### config.mk
export PLATFORM = asap7
export DESIGN_NAME = tmr_fault_monitor
export DESIGN_NICKNAME = d
export VERILOG_FILES = /design/src/rtl/tmr_fault_monitor.sv
export SDC_FILE = /design/constraint.sdc
export NUM_CORES = 1
export LEC_CHECK = 0
export ABC_AREA = 1
export BUFFER_PORTS_ARGS = -buffer_cell BUFx3_ASAP7_75t_R
export CAP_MARGIN = 25
export CORE_MARGIN = 1.2
export CORE_UTILIZATION = 55
export CORNER = BC
export DETAILED_ROUTE_END_ITERATION = 7
export PLACE_DENSITY = 0.88
export SYNTH_ARGS = -nofsm -noshare
export SYNTH_HDL_FRONTEND = slang
export SYNTH_SLANG_ARGS = --single-unit
export TNS_END_PERCENT = 10
### constraint.sdc
# times in ps, capacitances in fF
create_clock -name clock -period 490 [get_ports clock]
set_input_delay 24.5 -clock clock [delete_from_list [all_inputs] [get_ports clock]]
set_output_delay 24.5 -clock clock [all_outputs]
set_load 2 [all_outputs]
### src/rtl/tmr_fault_monitor.sv
// Health monitor behind a 2-of-3 voter: samples the three lanes plus the voter's
// outputs, counts per-lane miscompares, tracks runs of faults on one lane and
// walks HEALTHY -> TRANSIENT -> DEGRADED -> FAILED, with a sticky flag for
// samples where the voter itself contradicts its lanes.
module tmr_fault_monitor #(
    parameter int PERSIST_N = 4,
    parameter int CNT_W     = 4
) (
    input  logic             clock,
    input  logic             reset,
    input  logic             lane_a,
    input  logic             lane_b,
    input  logic             lane_c,
    input  logic             voted,
    input  logic             voter_error,
    input  logic             clear,
    input  logic [1:0]       cnt_sel,
    output logic [1:0]       state,
    output logic [1:0]       iso_lane,
    output logic             alarm,
    output logic             incons,
    output logic [CNT_W-1:0] err_count
);

    localparam logic [1:0] ST_HEALTHY   = 2'b00;
    localparam logic [1:0] ST_TRANSIENT = 2'b01;
    localparam logic [1:0] ST_DEGRADED  = 2'b10;
    localparam logic [1:0] ST_FAILED    = 2'b11;

    localparam logic [1:0] LANE_NONE = 2'b00;
    localparam logic [1:0] LANE_A    = 2'b01;
    localparam logic [1:0] LANE_B    = 2'b10;
    localparam logic [1:0] LANE_C    = 2'b11;

    // Run length only needs to reach PERSIST_N, which is at most 15.
    localparam int               RUN_W   = 4;
    localparam logic [RUN_W-1:0] PERSIST = RUN_W'(PERSIST_N);
    localparam logic [CNT_W-1:0] CNT_MAX = '1;

    logic             smp_a, smp_b, smp_c, smp_voted, smp_err;
    logic             lanes_agree, majority, inconsistent, persist_hit;
    logic [1:0]       fault_lane;
    logic [1:0]       run_lane, run_lane_nxt;
    logic [RUN_W-1:0] run_len, run_len_nxt;
    logic [1:0]       state_nxt, iso_nxt;
    logic [CNT_W-1:0] cnt [3];

    // Sample stage: every decision below looks only at these registered copies.
    always_ff @(posedge clock or posedge reset) begin
        if (reset) begin
            smp_a     <= 1'b0;
            smp_b     <= 1'b0;
            smp_c     <= 1'b0;
            smp_voted <= 1'b0;
            smp_err   <= 1'b0;
        end else begin
            smp_a     <= lane_a;
            smp_b     <= lane_b;
            smp_c     <= lane_c;
            smp_voted <= voted;
            smp_err   <= voter_error;
        end
    end

    assign lanes_agree = (smp_a == smp_b) && (smp_b == smp_c);
    assign majority    = (smp_a & smp_b) | (smp_a & smp_c) | (smp_b & smp_c);
    // The voter is lying if its error flag or its majority disagrees with the lanes.
    assign inconsistent = (smp_err == lanes_agree) || (smp_voted != majority);

    // With single-bit lanes, disagreement always means exactly one odd lane out.
    always_comb begin
        fault_lane = LANE_NONE;
        if (!lanes_agree) begin
            if (smp_a == smp_b)      fault_lane = LANE_C;
            else if (smp_a == smp_c) fault_lane = LANE_B;
            else                     fault_lane = LANE_A;
        end
    end

    // Run tracker: a run only continues if the previous sample faulted the same lane.
    always_comb begin
        run_lane_nxt = run_lane;
        run_len_nxt  = run_len;
        if (fault_lane == LANE_NONE) begin
            run_len_nxt = '0;
        end else if (fault_lane == run_lane && run_len != '0) begin
            run_len_nxt = (run_len >= PERSIST) ? PERSIST : run_len + RUN_W'(1);
        end else begin
            run_lane_nxt = fault_lane;
            run_len_nxt  = RUN_W'(1);
        end
    end

    assign persist_hit = (fault_lane != LANE_NONE) && (run_len_nxt == PERSIST);

    // Health state transitions; an inconsistent sample overrides everything else.
    always_comb begin
        state_nxt = state;
        iso_nxt   = iso_lane;
        if (inconsistent) begin
            state_nxt = ST_FAILED;
        end else begin
            case (state)
                ST_HEALTHY: begin
                    if (fault_lane != LANE_NONE) state_nxt = ST_TRANSIENT;
                end
                ST_TRANSIENT: begin
                    if (fault_lane == LANE_NONE) begin
                        state_nxt = ST_HEALTHY;
                    end else if (persist_hit) begin
                        state_nxt = ST_DEGRADED;
                        iso_nxt   = run_lane_nxt;
                    end
                end
                ST_DEGRADED: begin
                    if (persist_hit && fault_lane != iso_lane) state_nxt = ST_FAILED;
                end
                default: state_nxt = state;
            endcase
        end
    end

    // Monitor state registers; clear wipes everything except the sample stage.
    always_ff @(posedge clock or posedge reset) begin
        if (reset) begin
            state    <= ST_HEALTHY;
            iso_lane <= LANE_NONE;
            alarm    <= 1'b0;
            incons   <= 1'b0;
            run_lane <= LANE_NONE;
            run_len  <= '0;
            for (int i = 0; i < 3; i++) cnt[i] <= '0;
        end else if (clear) begin
            state    <= ST_HEALTHY;
            iso_lane <= LANE_NONE;
            alarm    <= 1'b0;
            incons   <= 1'b0;
            run_lane <= LANE_NONE;
            run_len  <= '0;
            for (int i = 0; i < 3; i++) cnt[i] <= '0;
        end else begin
            state    <= state_nxt;
            iso_lane <= iso_nxt;
            alarm    <= (state_nxt == ST_FAILED);
            incons   <= incons | inconsistent;
            run_lane <= run_lane_nxt;
            run_len  <= run_len_nxt;
            for (int i = 0; i < 3; i++) begin
                if (fault_lane == 2'(i + 1) && cnt[i] != CNT_MAX) cnt[i] <= cnt[i] + CNT_W'(1);
            end
        end
    end

    // Counter readout mux, no register in the path so cnt_sel takes effect at once.
    always_comb begin
        case (cnt_sel)
            2'b00:   err_count = cnt[0];
            2'b01:   err_count = cnt[1];
            2'b10:   err_count = cnt[2];
            default: err_count = '0;
        endcase
    end

endmodule

---- Yosys cells after proc, flatten, opt, wreduce, memory -nomap -nowiden ----
Cells that the tools add are included.
W data, S select, Z words.
storage, ports and cells
  bits in registers ....................... 29
operators by class
  bitwise gates (word level) .............. 6
  reductions and logical operators ........ 19
  order comparisons ....................... 1
  $add $sub $neg .......................... 4
  mux-type cells .......................... 29
  eq/ne operators ......................... 21
operators by type and width
  cell                   number
  $mux W2                17
  $mux W4                7
  $add A4 B1 Y4 const B  4
  $mux W12               1
  $ne A4 B4 Y1 const B   3
  $pmux W4 S3            1
  $reduce_bool A2 Y1     6
  $eq A2 B2 Y1 const B   5
  $logic_and A1 B1 Y1    7
  $eq A2 B1 Y1 const B   3
  $logic_not A2 Y1       3
  $pmux W2 S3            1
  $eq A1 B1 Y1           4
  $eq A4 B3 Y1 const B   1
  $ge A4 B3 Y1 const B   1
  $ne A2 B2 Y1 const B   2
  $reduce_and A4 Y1      1
  $reduce_bool A4 Y1     1
  $and A1 B1 Y1          3
  $or A1 B1 Y1           3
  $eq A2 B2 Y1           1
  $mux W1                2
  $ne A2 B2 Y1           1
  $logic_or A1 B1 Y1     1
  $ne A1 B1 Y1           1

---- Depth between registers and ports, before layout ----
Gate-level depths: netlist of the first run.
  depth after elaboration ................. 16
  depth in mapped cells ................... 9
  depth with buffers taken out ............ 9

---- Worst setup path before layout of the first run ----
OpenSTA, ideal clock, no wires.
  kind .................................... register to register
  start ................................... register smp_b
  end ..................................... register alarm
  arrival ................................. 176.7 ps
  clock period less this slack ............ 191.6 ps
  slack ................................... 298.4 ps
  cell stages (with the launch flop) ...... 9
  cells stage by stage .................... DFFASRHQNx1 XOR2x2 XOR2x1 INVx2 NOR2x2 NAND3x2 NOR2x1 NOR2x1 NOR2x1
between the ends
  word-level cells in the longest chain between the ends .. 15
RTL lines
  what                                            line      text
  start: declaration                              40        logic smp_a, smp_b, smp_c, smp_voted, smp_err;
  start signal: assignment                        58        smp_b <= lane_b;
  $eq A1 B1 Y1 (on tied branches)                 65, 74
  $mux W2 or $logic_and A1 B1 Y1 (tied branches)  74, 65
  $mux W2                                         73        if (!lanes_agree) begin
  $eq A2 B2 Y1                                    86        end else if (fault_lane == run_lane && run_len != '0) begin
  $logic_and A1 B1 Y1                             86
  $mux W4                                         86
  $mux W4                                         84        if (fault_lane == LANE_NONE) begin
  $eq A4 B3 Y1                                    94        assign persist_hit = (fault_lane != LANE_NONE) && (run_len_nxt == PERSIST);
  $logic_and A1 B1 Y1                             94
  $mux W2 or $logic_and A1 B1 Y1 (tied branches)  110, 116
  $mux W2 (on tied branches)                      108, 116
  $pmux W2 S3                                     103       case (state)
  $mux W2 (*)                                     100       if (inconsistent) begin
  $eq A2 B2 Y1 (*)                                144       alarm <= (state_nxt == ST_FAILED);
  $mux W1 (*)                                     133       end else if (clear) begin
  end signal: assignment                          144
  end: declaration                                20        output logic alarm,
Every way passes the cells marked *; elsewhere a longest branch is shown, timed or not.
A chain may end at the register's enable or synchronous reset.

---- Worst setup path in the final report of the first run ----
  start ................................... register smp_c
  end ..................................... register alarm
between the ends
  word-level cells in the longest chain between the ends .. 16
RTL lines
  what                                            line      text
  start: declaration                              40
  start signal: assignment                        59        smp_c <= lane_c;
  $eq A1 B1 Y1                                    75        else if (smp_a == smp_c) fault_lane = LANE_B;
  $mux W2                                         75
  $mux W2                                         74        if (smp_a == smp_b) fault_lane = LANE_C;
  $mux W2                                         73
  $eq A2 B2 Y1                                    86
  $logic_and A1 B1 Y1                             86
  $mux W4                                         86
  $mux W4                                         84
  $eq A4 B3 Y1                                    94
  $logic_and A1 B1 Y1                             94
  $mux W2 or $logic_and A1 B1 Y1 (tied branches)  110, 116
  $mux W2 (on tied branches)                      108, 116
  $pmux W2 S3                                     103
  $mux W2 (*)                                     100
  $eq A2 B2 Y1 (*)                                144
  $mux W1 (*)                                     133
Marks and branches as above.

==> results.txt, run 1 <==
Area of the multi-input gates -> 11.8 um2
Final ANT Viol Nets -> 0
Critical Path Sink Type -> register
Vias in the first global route -> 1,482
1st-pass router iterations -> 2
Starting Density -> 0.591
Worst Tran Pin Value -> 165 ps
CTS tree -> done
Leak -> 13.9 nW
Crit Path Class -> register to register
Hold WC Path Type -> input port to register
WL M4 -> 29 um
GP Congestion -> 0.484
Register area share after synthesis -> 0.443
Fin Setup TNS -> 0 ps
Worst EP required -> 515 ps
Root Driver -> BUFx2
WL M2 -> 126 um
Worst VDD drop -> 0.00191 V
Fin util -> 0.716
Setup WS pre-CTS -> 292 ps
M3 wire len -> 194 um
Final hold vios -> 0
# H-tree levels -> 1
Die Wd -> 9.00 um
Grt ovf -> 0
First-pass GRT wire length -> 640 um
Cell Area, Synth -> 24.0 um2
Ys async rst share -> 1.00
Ant. Diodes -> 0
Register area -> 10.6 um2
Final min period -> 207 ps
Critical Path AT -> 232 ps
Synth Register Bits -> 28
RSZ-0062 raised after global routing -> false
Clk slew on worst S/H paths -> 35 ps
CP max FO -> 6
Total wire length -> 367 um
HPWL Detailed -> 287 um
Filler cells -> 209
Post-CTS setup buffer count -> 0
Tcrit/Tclk final -> 0.423
DRC -> 0
Netlist cell types -> 29
Share of cells above drive strength 1 -> 0.288
Avg Inst Size Synth -> 0.145 um2
Vias per Instance -> 5.75
Overall Power -> 0.159 mW
Port Buffers -> 19
WL/cell -> 1.37 um
Overall Global Routing Usage -> 0.0627
Synth warn -> 1
# clock sinks -> 28
Slew HR -> 0.484
Area Growth Syn to Fin -> 21.2%
Setup violators final -> 0
Cells after synthesis -> 165
Die Ht -> 9.00 um
CTS Buffer Depth -> 2
Number of I/O pins -> 20
Outcome -> finished, final reports clean
Top Metal Used -> M5
# resized after CTS -> 0
Worst Slack Setup Final -> 283 ps
Iter 0 DRT Violations -> 17
Maxcap violations -> 0
P per Cell Area -> 5480 nW/um2
Clock Skew -> 4.46 ps
Die ar. -> 81.1 um2
Worst hold slack -> 3.90 ps
Slew Limit Fails -> 0
Nets@finish -> 233
Row cnt -> 23
Clock Latency Late Sink -> 39 ps
Critical Path Start Type -> register
Core box area -> 40.6 um2
Post-synth top flop -> DFFASRHQNx1
Via count -> 1,540
Num CTS Buffers -> 3
Largest net degree at the start of global routing -> 29
FMAX -> 4.82 GHz
final cells by class:
| class | instances | area share |
|---|---|---|
| clock buffers | 4 | 0.0135 |
| repair buffers | 30 | 0.0848 |
| inverters | 28 | 0.0441 |
| tie cells | 28 | 0.0421 |
| well taps | 46 | 0.0461 |
| multi-input cells | 104 | 0.404 |
| flip-flops and latches | 28 | 0.365 |
placed cells by master (no fill, tap or decap), drive strengths merged:
cell type	n
AND5	1
AO21	5
NAND3	5
AO221	4
OA21	7
BUF	34
XNOR2	5
OAI21	7
MAJ	1
NAND2	14
AND4	1
NOR2	24
XOR2	7
OA211	2
OR4	1
AND2	3
AOI221	1
INV	28
AOI21	3
AOI211	1
AND3	12
TIEHI	28
DFFASRHQN	28
cells in the mapped netlist, types with 2 or more instances:
cell / number / share of area
DFFASRHQNx1: 28 / 0.44
INVx1: 24 / 0.044
NOR2x1: 23 / 0.084
AND3x1: 12 / 0.044
NAND2x1: 11 / 0.040
OA21x2: 7 / 0.030
OAI21x1: 7 / 0.034
AO21x1: 5 / 0.018
XOR2x2: 5 / 0.033
AO221x1: 4 / 0.024
BUFx2: 4 / 0.012
INVx2: 4 / 0.0097
NAND3x1: 4 / 0.027
AND2x2: 3 / 0.011
AOI21x1: 3 / 0.015
NAND2x2: 3 / 0.018
XNOR2x2: 3 / 0.020
OA211x2: 2 / 0.0097
XNOR2x1: 2 / 0.015
XOR2x1: 2 / 0.015
sequential cells by signal (all words and copies together), names as in the netlist, 2 cells and up:
| name | count |
|---|---|
| iso_lane | 2 |
| run_len | 3 |
| run_lane | 2 |
| state | 2 |
| cnt | 12 |
per-stage QoR:
stage | cells | instance area [um2]
2_1_floorplan | 192 | 25.2
3_3_place_gp | 253 | 27.9
3_5_place_dp | 253 | 27.9
4_1_cts | 268 | 29.1
5_1_grt | 268 | 29.1
6_report | 268 | 29.1
layer usage:
metal	GRT usage	up-vias
M4	0.0150	18
M5	0.0226	0
M1	-	609
M6	0	0
M7	0	-
M2	0.132	835
M3	0.135	78
worst max-delay path, cell delays in order (launching register included):
cell	delay (ps)
DFFASRHQNx1	63
XOR2x2	39
XOR2x1	23
INVx2	9
NOR2x2	11
NAND3x2	12
NOR2x1	11
NOR2x1	14
NOR2x1	9
worst paths after layout:
kind                              from     end  slack, ps  depth (start not counted)
worst max-delay path             smp_c   alarm        283                          8
worst min-delay path            lane_a   smp_a          4                          3
worst max register to register   smp_c   alarm        283                          8
worst min register to register  cnt[3]  cnt[3]         43                          1
max in group asynchronous        reset  incons        440                          2
min in group asynchronous        reset   smp_a         20                          2
where the power goes:
| part | switching, mW | total (mW) | internal, mW |
|---|---|---|---|
| sequential | 0.00417 | 0.0668 | 0.0626 |
| clock | 0.0253 | 0.0429 | 0.0176 |
| combinational | 0.0285 | 0.0494 | 0.0210 |
| total | 0.0579 | 0.159 | 0.101 |
timing repair:
item                                    in CTS  in global routing
endpoints found under the hold margin        8                  0
hold buffers                                11                  0
endpoints found under the setup margin       0                  0
cells by family after synthesis:
kind of cell,synth area share
AO/OA/AOI/OAI,0.147
XOR/XNOR,0.0827
adder cells (fa/ha/maj),0.00547
buffers and inverters,0.0657
flip-flops,0.443
other,0.00182
AND/OR/NAND/NOR,0.255
Note: power is estimated with default switching activity, not from simulation.
==> run 2: changes to the inputs <==
==> constraint.sdc (replaced) <==
# times in ps, capacitances in fF
create_clock -name clock -period 200 [get_ports clock]
set_input_delay 10 -clock clock [delete_from_list [all_inputs] [get_ports clock]]
set_output_delay 10 -clock clock [all_outputs]
set_load 2 [all_outputs]
==> run 2 against run 1 <==
Net effect:
- the flow now finishes with violations (setup timing)
- clock power up 85%
- clock skew fell by 0.55 ps
- first-iteration DRC count grew 88%
- sequential share of layout area fell by 0.84 points
- hold slack worse by 0.52 ps
- sequential cell count is the same
- register-to-register slack worse by 280 ps
- cell count rose by 3.4%
- critical endpoint unchanged
==> results.txt, run 2 (synthesis results as in run 1) <==
Largest net degree at the start of global routing -> 29 (unchanged)
Grt ovf -> 0 (unchanged)
FMAX -> 4.99 GHz (+3.5%)
Setup violators final -> 2 (+2)
Share of cells above drive strength 1 -> 0.325 (+0.0364)
# H-tree levels -> 1 (unchanged)
Number of I/O pins -> 20 (unchanged)
Outcome -> finished with violations
RSZ-0062 raised after global routing -> true
Slowest cell on the critical path -> DFFASRHQNx1
Leak -> 14.4 nW (+3.4%)
Buffers & Inverters on Critical Path -> 0 (-1)
CP dominant cell by count -> NOR2x1
Hold wc startpoint -> clear
CTS tree -> done
Failing checks -> setup timing
Port Buffers -> 19 (unchanged)
Critical Path Start Type -> register
Worst VDD drop -> 0.00482 V (+150%)
Post-Place Cells -> 254 (+0.40%)
Hold WC Path Type -> input port to register
Final ANT Viol Nets -> 0 (unchanged)
Vias in the first global route -> 1,575 (+6.3%)
Via count -> 1,609 (+4.5%)
Root Driver -> BUFx2
CP max FO -> 8 (+2)
Clock Latency Late Sink -> 37 ps (about the same)
Area Growth Syn to Fin -> 24.1%
Critical Path Sink Type -> register
Final min period -> 200 ps (-6.98 ps)
Crit path from -> smp_c
Crit. path cell count -> 7 (-1)
Starting Density -> 0.591 (unchanged)
1st-pass router iterations -> 2 (unchanged)
Slew HR -> 0.489 (+0.00461)
Worst EP required -> 227 ps (-288 ps)
Biggest regs -> cnt (12), run_len (3)
Die Ht -> 9.00 um (unchanged)
First-pass GRT wire length -> 677 um (+5.8%)
Vias per Instance -> 5.81 (+1.1%)
P per Cell Area -> 12,500 nW/um2 (+130%)
HPWL Detailed -> 297 um (+3.5%)
Top delay family on crit path -> simple AND/OR/NAND/NOR gates
Reg2Reg Depth -> 7 (-1)
Tcrit/Tclk final -> 1.00 (+0.579)
Maxcap violations -> 0 (unchanged)
Clock Skew -> 3.91 ps (-0.548 ps)
Critical Path AT -> 227 ps (-5 ps)
Crit-path cells -> XNOR2x1 -> NAND2x2 -> AND3x2 -> OAI21x1 -> NAND2x1 -> NOR2x1 -> NOR2x1
Worst Tran Pin Value -> 164 ps (-1.48 ps)
Final hold vios -> 0 (unchanged)
Final Non-Filler Cells -> 277 (+3.4%)
WL/cell -> 1.41 um (+2.8%)
Iter 0 DRT Violations -> 32 (+15)
Cell count of the worst hold path -> 4 (+1)
Num CTS Buffers -> 3 (unchanged)
Worst r2r src -> smp_c
Crit Path Class -> register to register
Worst hold slack -> 3.38 ps (-0.523 ps)
GP Congestion -> 0.483 (about the same)
Die ar. -> 81.1 um2 (unchanged)
Ant. Diodes -> 0 (unchanged)
Overall Global Routing Usage -> 0.0652 (+0.00251)
Worst Slack Setup Final -> -0.316 ps (-283 ps)
Die Wd -> 9.00 um (unchanged)
Fin util -> 0.733 (+0.0169)
CTS Buffer Depth -> 2 (unchanged)
Total wire length -> 390 um (+6.3%)
Most frequent cells in the layout -> DFFASRHQNx1, TIEHIx1, INVx1
DRC -> 0 (unchanged)
Clk slew on worst S/H paths -> 33 ps (-2 ps)
Slew Limit Fails -> 0 (unchanged)
Core box area -> 40.6 um2 (unchanged)
Fin Setup TNS -> -0.513 ps (-0.513 ps)
Nets@finish -> 243 (+4.3%)
Max FFs per register -> 12 (unchanged)
CP peak stage delay -> 63 ps (about the same)
Most flops, register -> cnt
# clock sinks -> 28 (unchanged)
Row cnt -> 23 (unchanged)
## run 2: worst paths after layout
path / to / slack (ps)
setup / recovery: alarm / -0.3
hold / removal: cnt[10] / 3
setup reg to reg: alarm / -0.3
hold reg to reg: cnt[8] / 44
max in group asynchronous: incons / 164
min in group asynchronous: cnt[3] / 8
## run 2: where the power goes
part	internal (mW)	switching [mW]	total, mW
clock network	0.0207	0.0585	0.0792
logic	0.0565	0.0722	0.129
registers	0.153	0.0102	0.164
## run 2: through the flow
step | total power, mW | setup slack [ps] | instance area [um2]
after detailed placement | 0.285 | 1.16 | 28.0
after floorplan | 0.266 | 8.41 | 25.2
after global routing | 0.385 | -8.69 | 29.8
after CTS | 0.370 | 0.160 | 29.7
after global placement | 0.283 | 4.63 | 28.0
final | 0.372 | -0.316 | 29.8
## run 2: timing repair
item	CTS	global route
endpoints found under the setup margin	2	9
setup buffers	3	0
gates resized for setup	1	1
cloned	0	0
hold endpoints to repair	13	0
hold buffers	17	0
pin swaps	3	4
## run 2: area by class of cell
class                           instances  area, um2
Tap cell                               46       1.34
Tie cell                               28       1.22
Multi-Input combinational cell        104       11.8
Fill cell                             201       10.8
Inverter                               28       1.28
Clock buffer                            3      0.219
Sequential cell                        28       10.6
Timing Repair Buffer                   40       3.25
## run 2: tightest hold or removal path, stage by stage
cell and delay [ps]:
BUFx2 10, BUFx3 15, AO21x1 12, NOR2x1 6
## run 2: routing by layer
metal,wire [um],track usage
M7,0,0
M6,0,0
M5,17,0.0232
M4,34,0.0150
M3,210,0.147
M2,128,0.130
==> run 3: changes to the inputs <==
--- a/config.mk
+++ b/config.mk
@@ -9,11 +9,11 @@
 export BUFFER_PORTS_ARGS = -buffer_cell BUFx3_ASAP7_75t_R
 export CAP_MARGIN = 25
 export CORE_MARGIN = 1.2
-export CORE_UTILIZATION = 55
+export CORE_UTILIZATION = 53
 export CORNER = BC
 export DETAILED_ROUTE_END_ITERATION = 7
-export PLACE_DENSITY = 0.88
+export PLACE_DENSITY = 0.89
+export SETUP_SLACK_MARGIN = 2.0
 export SYNTH_ARGS = -nofsm -noshare
 export SYNTH_HDL_FRONTEND = slang
 export SYNTH_SLANG_ARGS = --single-unit
-export TNS_END_PERCENT = 10
==> constraint.sdc (replaced) <==
# times in ps, capacitances in fF
create_clock -name clock -period 163 [get_ports clock]
set_input_delay 8.15 -clock clock [delete_from_list [all_inputs] [get_ports clock]]
set_output_delay 8.15 -clock clock [all_outputs]
set_load 2 [all_outputs]
==> run 3 against run 2 <==
Net effect:
- largest cell class unchanged
- highest routed layer unchanged
- setup slack lost 32 ps
- critical path type unchanged
- final area grew 8.9%
- first-iteration DRC count decreased by 25%
- core utilization increased by 2.0 points
- routed wire length increased by 5.1%
- the run still ends with setup timing unresolved
- hold slack lost 2.3 ps
==> results.txt, run 3 (synthesis results as in run 1) <==
# H-tree levels -> 1 (unchanged)
Die ar. -> 83.3 um2 (+2.8%)
Starting Density -> 0.557 (-0.0338)
Max FFs per register -> 12 (unchanged)
WL M2 -> 146 um (+14%)
GR peak layer -> M3
Setup violators final -> 22 (+20)
Root Driver -> BUFx2
Hold wc startpoint -> clear
M3 wire len -> 217 um (+3.3%)
Worst VDD drop -> 0.00389 V (-19%)
Slew HR -> 0.814 (+0.326)
Share of cells above drive strength 1 -> 0.421 (+0.0960)
Critical Path Sink Type -> register
Setup WS pre-CTS -> -30.9 ps (-32.0 ps)
Port Buffers -> 19 (unchanged)
Die Wd -> 9.13 um (+1.4%)
Outcome -> finished with violations
Slew Limit Fails -> 0 (unchanged)
Leak -> 17.2 nW (+20%)
DRC -> 0 (unchanged)
CTS tree -> done
Via count -> 1,645 (+2.2%)
M3 global-route usage -> 0.136 (-0.0108)
Vias per Instance -> 5.48 (-5.6%)
Final hold vios -> 0 (unchanged)
GP Congestion -> 0.501 (+3.8%)
Iter 0 DRT Violations -> 24 (-25%)
Ant. Diodes -> 0 (unchanged)
Grt ovf -> 0 (unchanged)
Crit Path Class -> register to register
Overall Global Routing Usage -> 0.0625 (-0.00274)
Hold endpoint -> cnt[0]
Most common cell after layout, fill and taps aside -> BUFx3
# clock sinks -> 28 (unchanged)
Worst Tran Pin Value -> 59.5 ps (-104 ps)
WL M4 -> 27 um (-21%)
Total wire length -> 410 um (+5.1%)
Area Growth Syn to Fin -> 35.1%
1st-pass router iterations -> 3 (+1)
DP Area -> 29.5 um2 (+5.6%)
FMAX -> 5.13 GHz (+2.7%)
Worst R2R End -> alarm
Clk slew on worst S/H paths -> 33 ps (about the same)
HPWL Detailed -> 303 um (+2.2%)
Die Ht -> 9.13 um (+1.4%)
Critical Path Start Type -> register
Cell count of the worst hold path -> 4 (unchanged)
Biggest regs -> cnt (12), run_len (3)
Reg2reg setup slack -> -32 ps (-32 ps)
Worst Slack Setup Final -> -32.1 ps (-31.7 ps)
Nets@finish -> 264 (+8.6%)
Core box area -> 43.0 um2 (+6.1%)
Tcrit/Tclk final -> 1.20 (+0.195)
Worst r2r src -> smp_c
WL/cell -> 1.37 um (-2.9%)
CTS Buffer Depth -> 2 (unchanged)
Fin Setup TNS -> -500 ps (-499 ps)
Most flops, register -> cnt
CP max FO -> 5 (-3)
First-pass GRT wire length -> 690 um (+1.9%)
Worst hold slack -> 1.04 ps (-2.34 ps)
Failing checks -> setup timing
M2 Track Usage GR -> 0.125 (-0.00507)
Design area -> 32.4 um2 (+8.9%)
Vias in the first global route -> 1,596 (+1.3%)
Reg2Reg Depth -> 8 (+1)
Critical Path AT -> 223 ps (-4 ps)
Num CTS Buffers -> 3 (unchanged)
Final min period -> 195 ps (-5.25 ps)
P per Cell Area -> 14,800 nW/um2 (+19%)
Largest net degree at the start of global routing -> 29 (unchanged)
Clock Latency Late Sink -> 38 ps (about the same)
Number of I/O pins -> 20 (unchanged)
Clock Skew -> 4.12 ps (+0.210 ps)
M4 GRT Util -> 0.0124 (-0.00264)
Most frequent cells in the layout -> BUFx3, DFFASRHQNx1, TIEHIx1
Maxcap violations -> 0 (unchanged)
Fin util -> 0.753 (+0.0197)
Row cnt -> 24 (+4.3%)
Worst EP required -> 191 ps (-36 ps)
RSZ-0062 raised after global routing -> true
Hold WC Path Type -> input port to register
Final ANT Viol Nets -> 0 (unchanged)
## run 3: cell type report
| class | instances | area (um2) |
|---|---|---|
| Timing Repair Buffer | 61 | 5.15 |
| Tap cell | 48 | 1.40 |
| Clock buffer | 3 | 0.219 |
| Sequential cell | 28 | 10.6 |
| Multi-Input combinational cell | 104 | 12.5 |
| Fill cell | 209 | 10.6 |
| Inverter | 28 | 1.34 |
| Tie cell | 28 | 1.22 |
## run 3: worst max-delay path by stage
stage | endpoint | from | cells after the start | slack [ps]
3_3_place_gp | cnt[10] | smp_c | 8 | -28
6_report | alarm | smp_c | 8 | -32
2_1_floorplan | alarm | smp_c | 8 | -28
4_1_cts | alarm | smp_c | 8 | -32
5_1_grt | alarm | smp_b | 8 | -39
3_5_place_dp | cnt[10] | smp_c | 8 | -31
## run 3: power by group
group          switching, mW  leakage [nW]  internal (mW)
combinational         0.0962          14.1         0.0861
clock                 0.0735         0.130         0.0254
sequential            0.0116          3.02          0.188
## run 3: worst max-delay path, stage by stage, from the launching register on
cell and delay (ps):
DFFASRHQNx1 63, XOR2x2 35, XOR2x1 22, INVx2 9, NOR2x2 11, NAND3x2 11
NOR2x1 11, NOR2x1 13, NOR2x1 9
## run 3: metrics by stage
stage / instances / power (mW)
2_1_floorplan: 192 / 0.326
3_3_place_gp: 272 / 0.364
3_5_place_dp: 272 / 0.366
4_1_cts: 294 / 0.473
5_1_grt: 300 / 0.498
6_report: 300 / 0.481
## run 3: timing repair
action | CTS | global route
endpoints found under the hold margin | 42 | 8
pin swaps | 10 | 14
gates resized for setup | 10 | 6
setup endpoints to repair | 23 | 26
setup buffers | 1 | 4
hold buffers | 18 | 3
## run 3: metal layers
metal	up-vias	part of all wire
M1	668	-
M2	892	0.36
M3	69	0.53
M4	16	0.066
M5	0	0.044
M6	0	0
M7	-	0
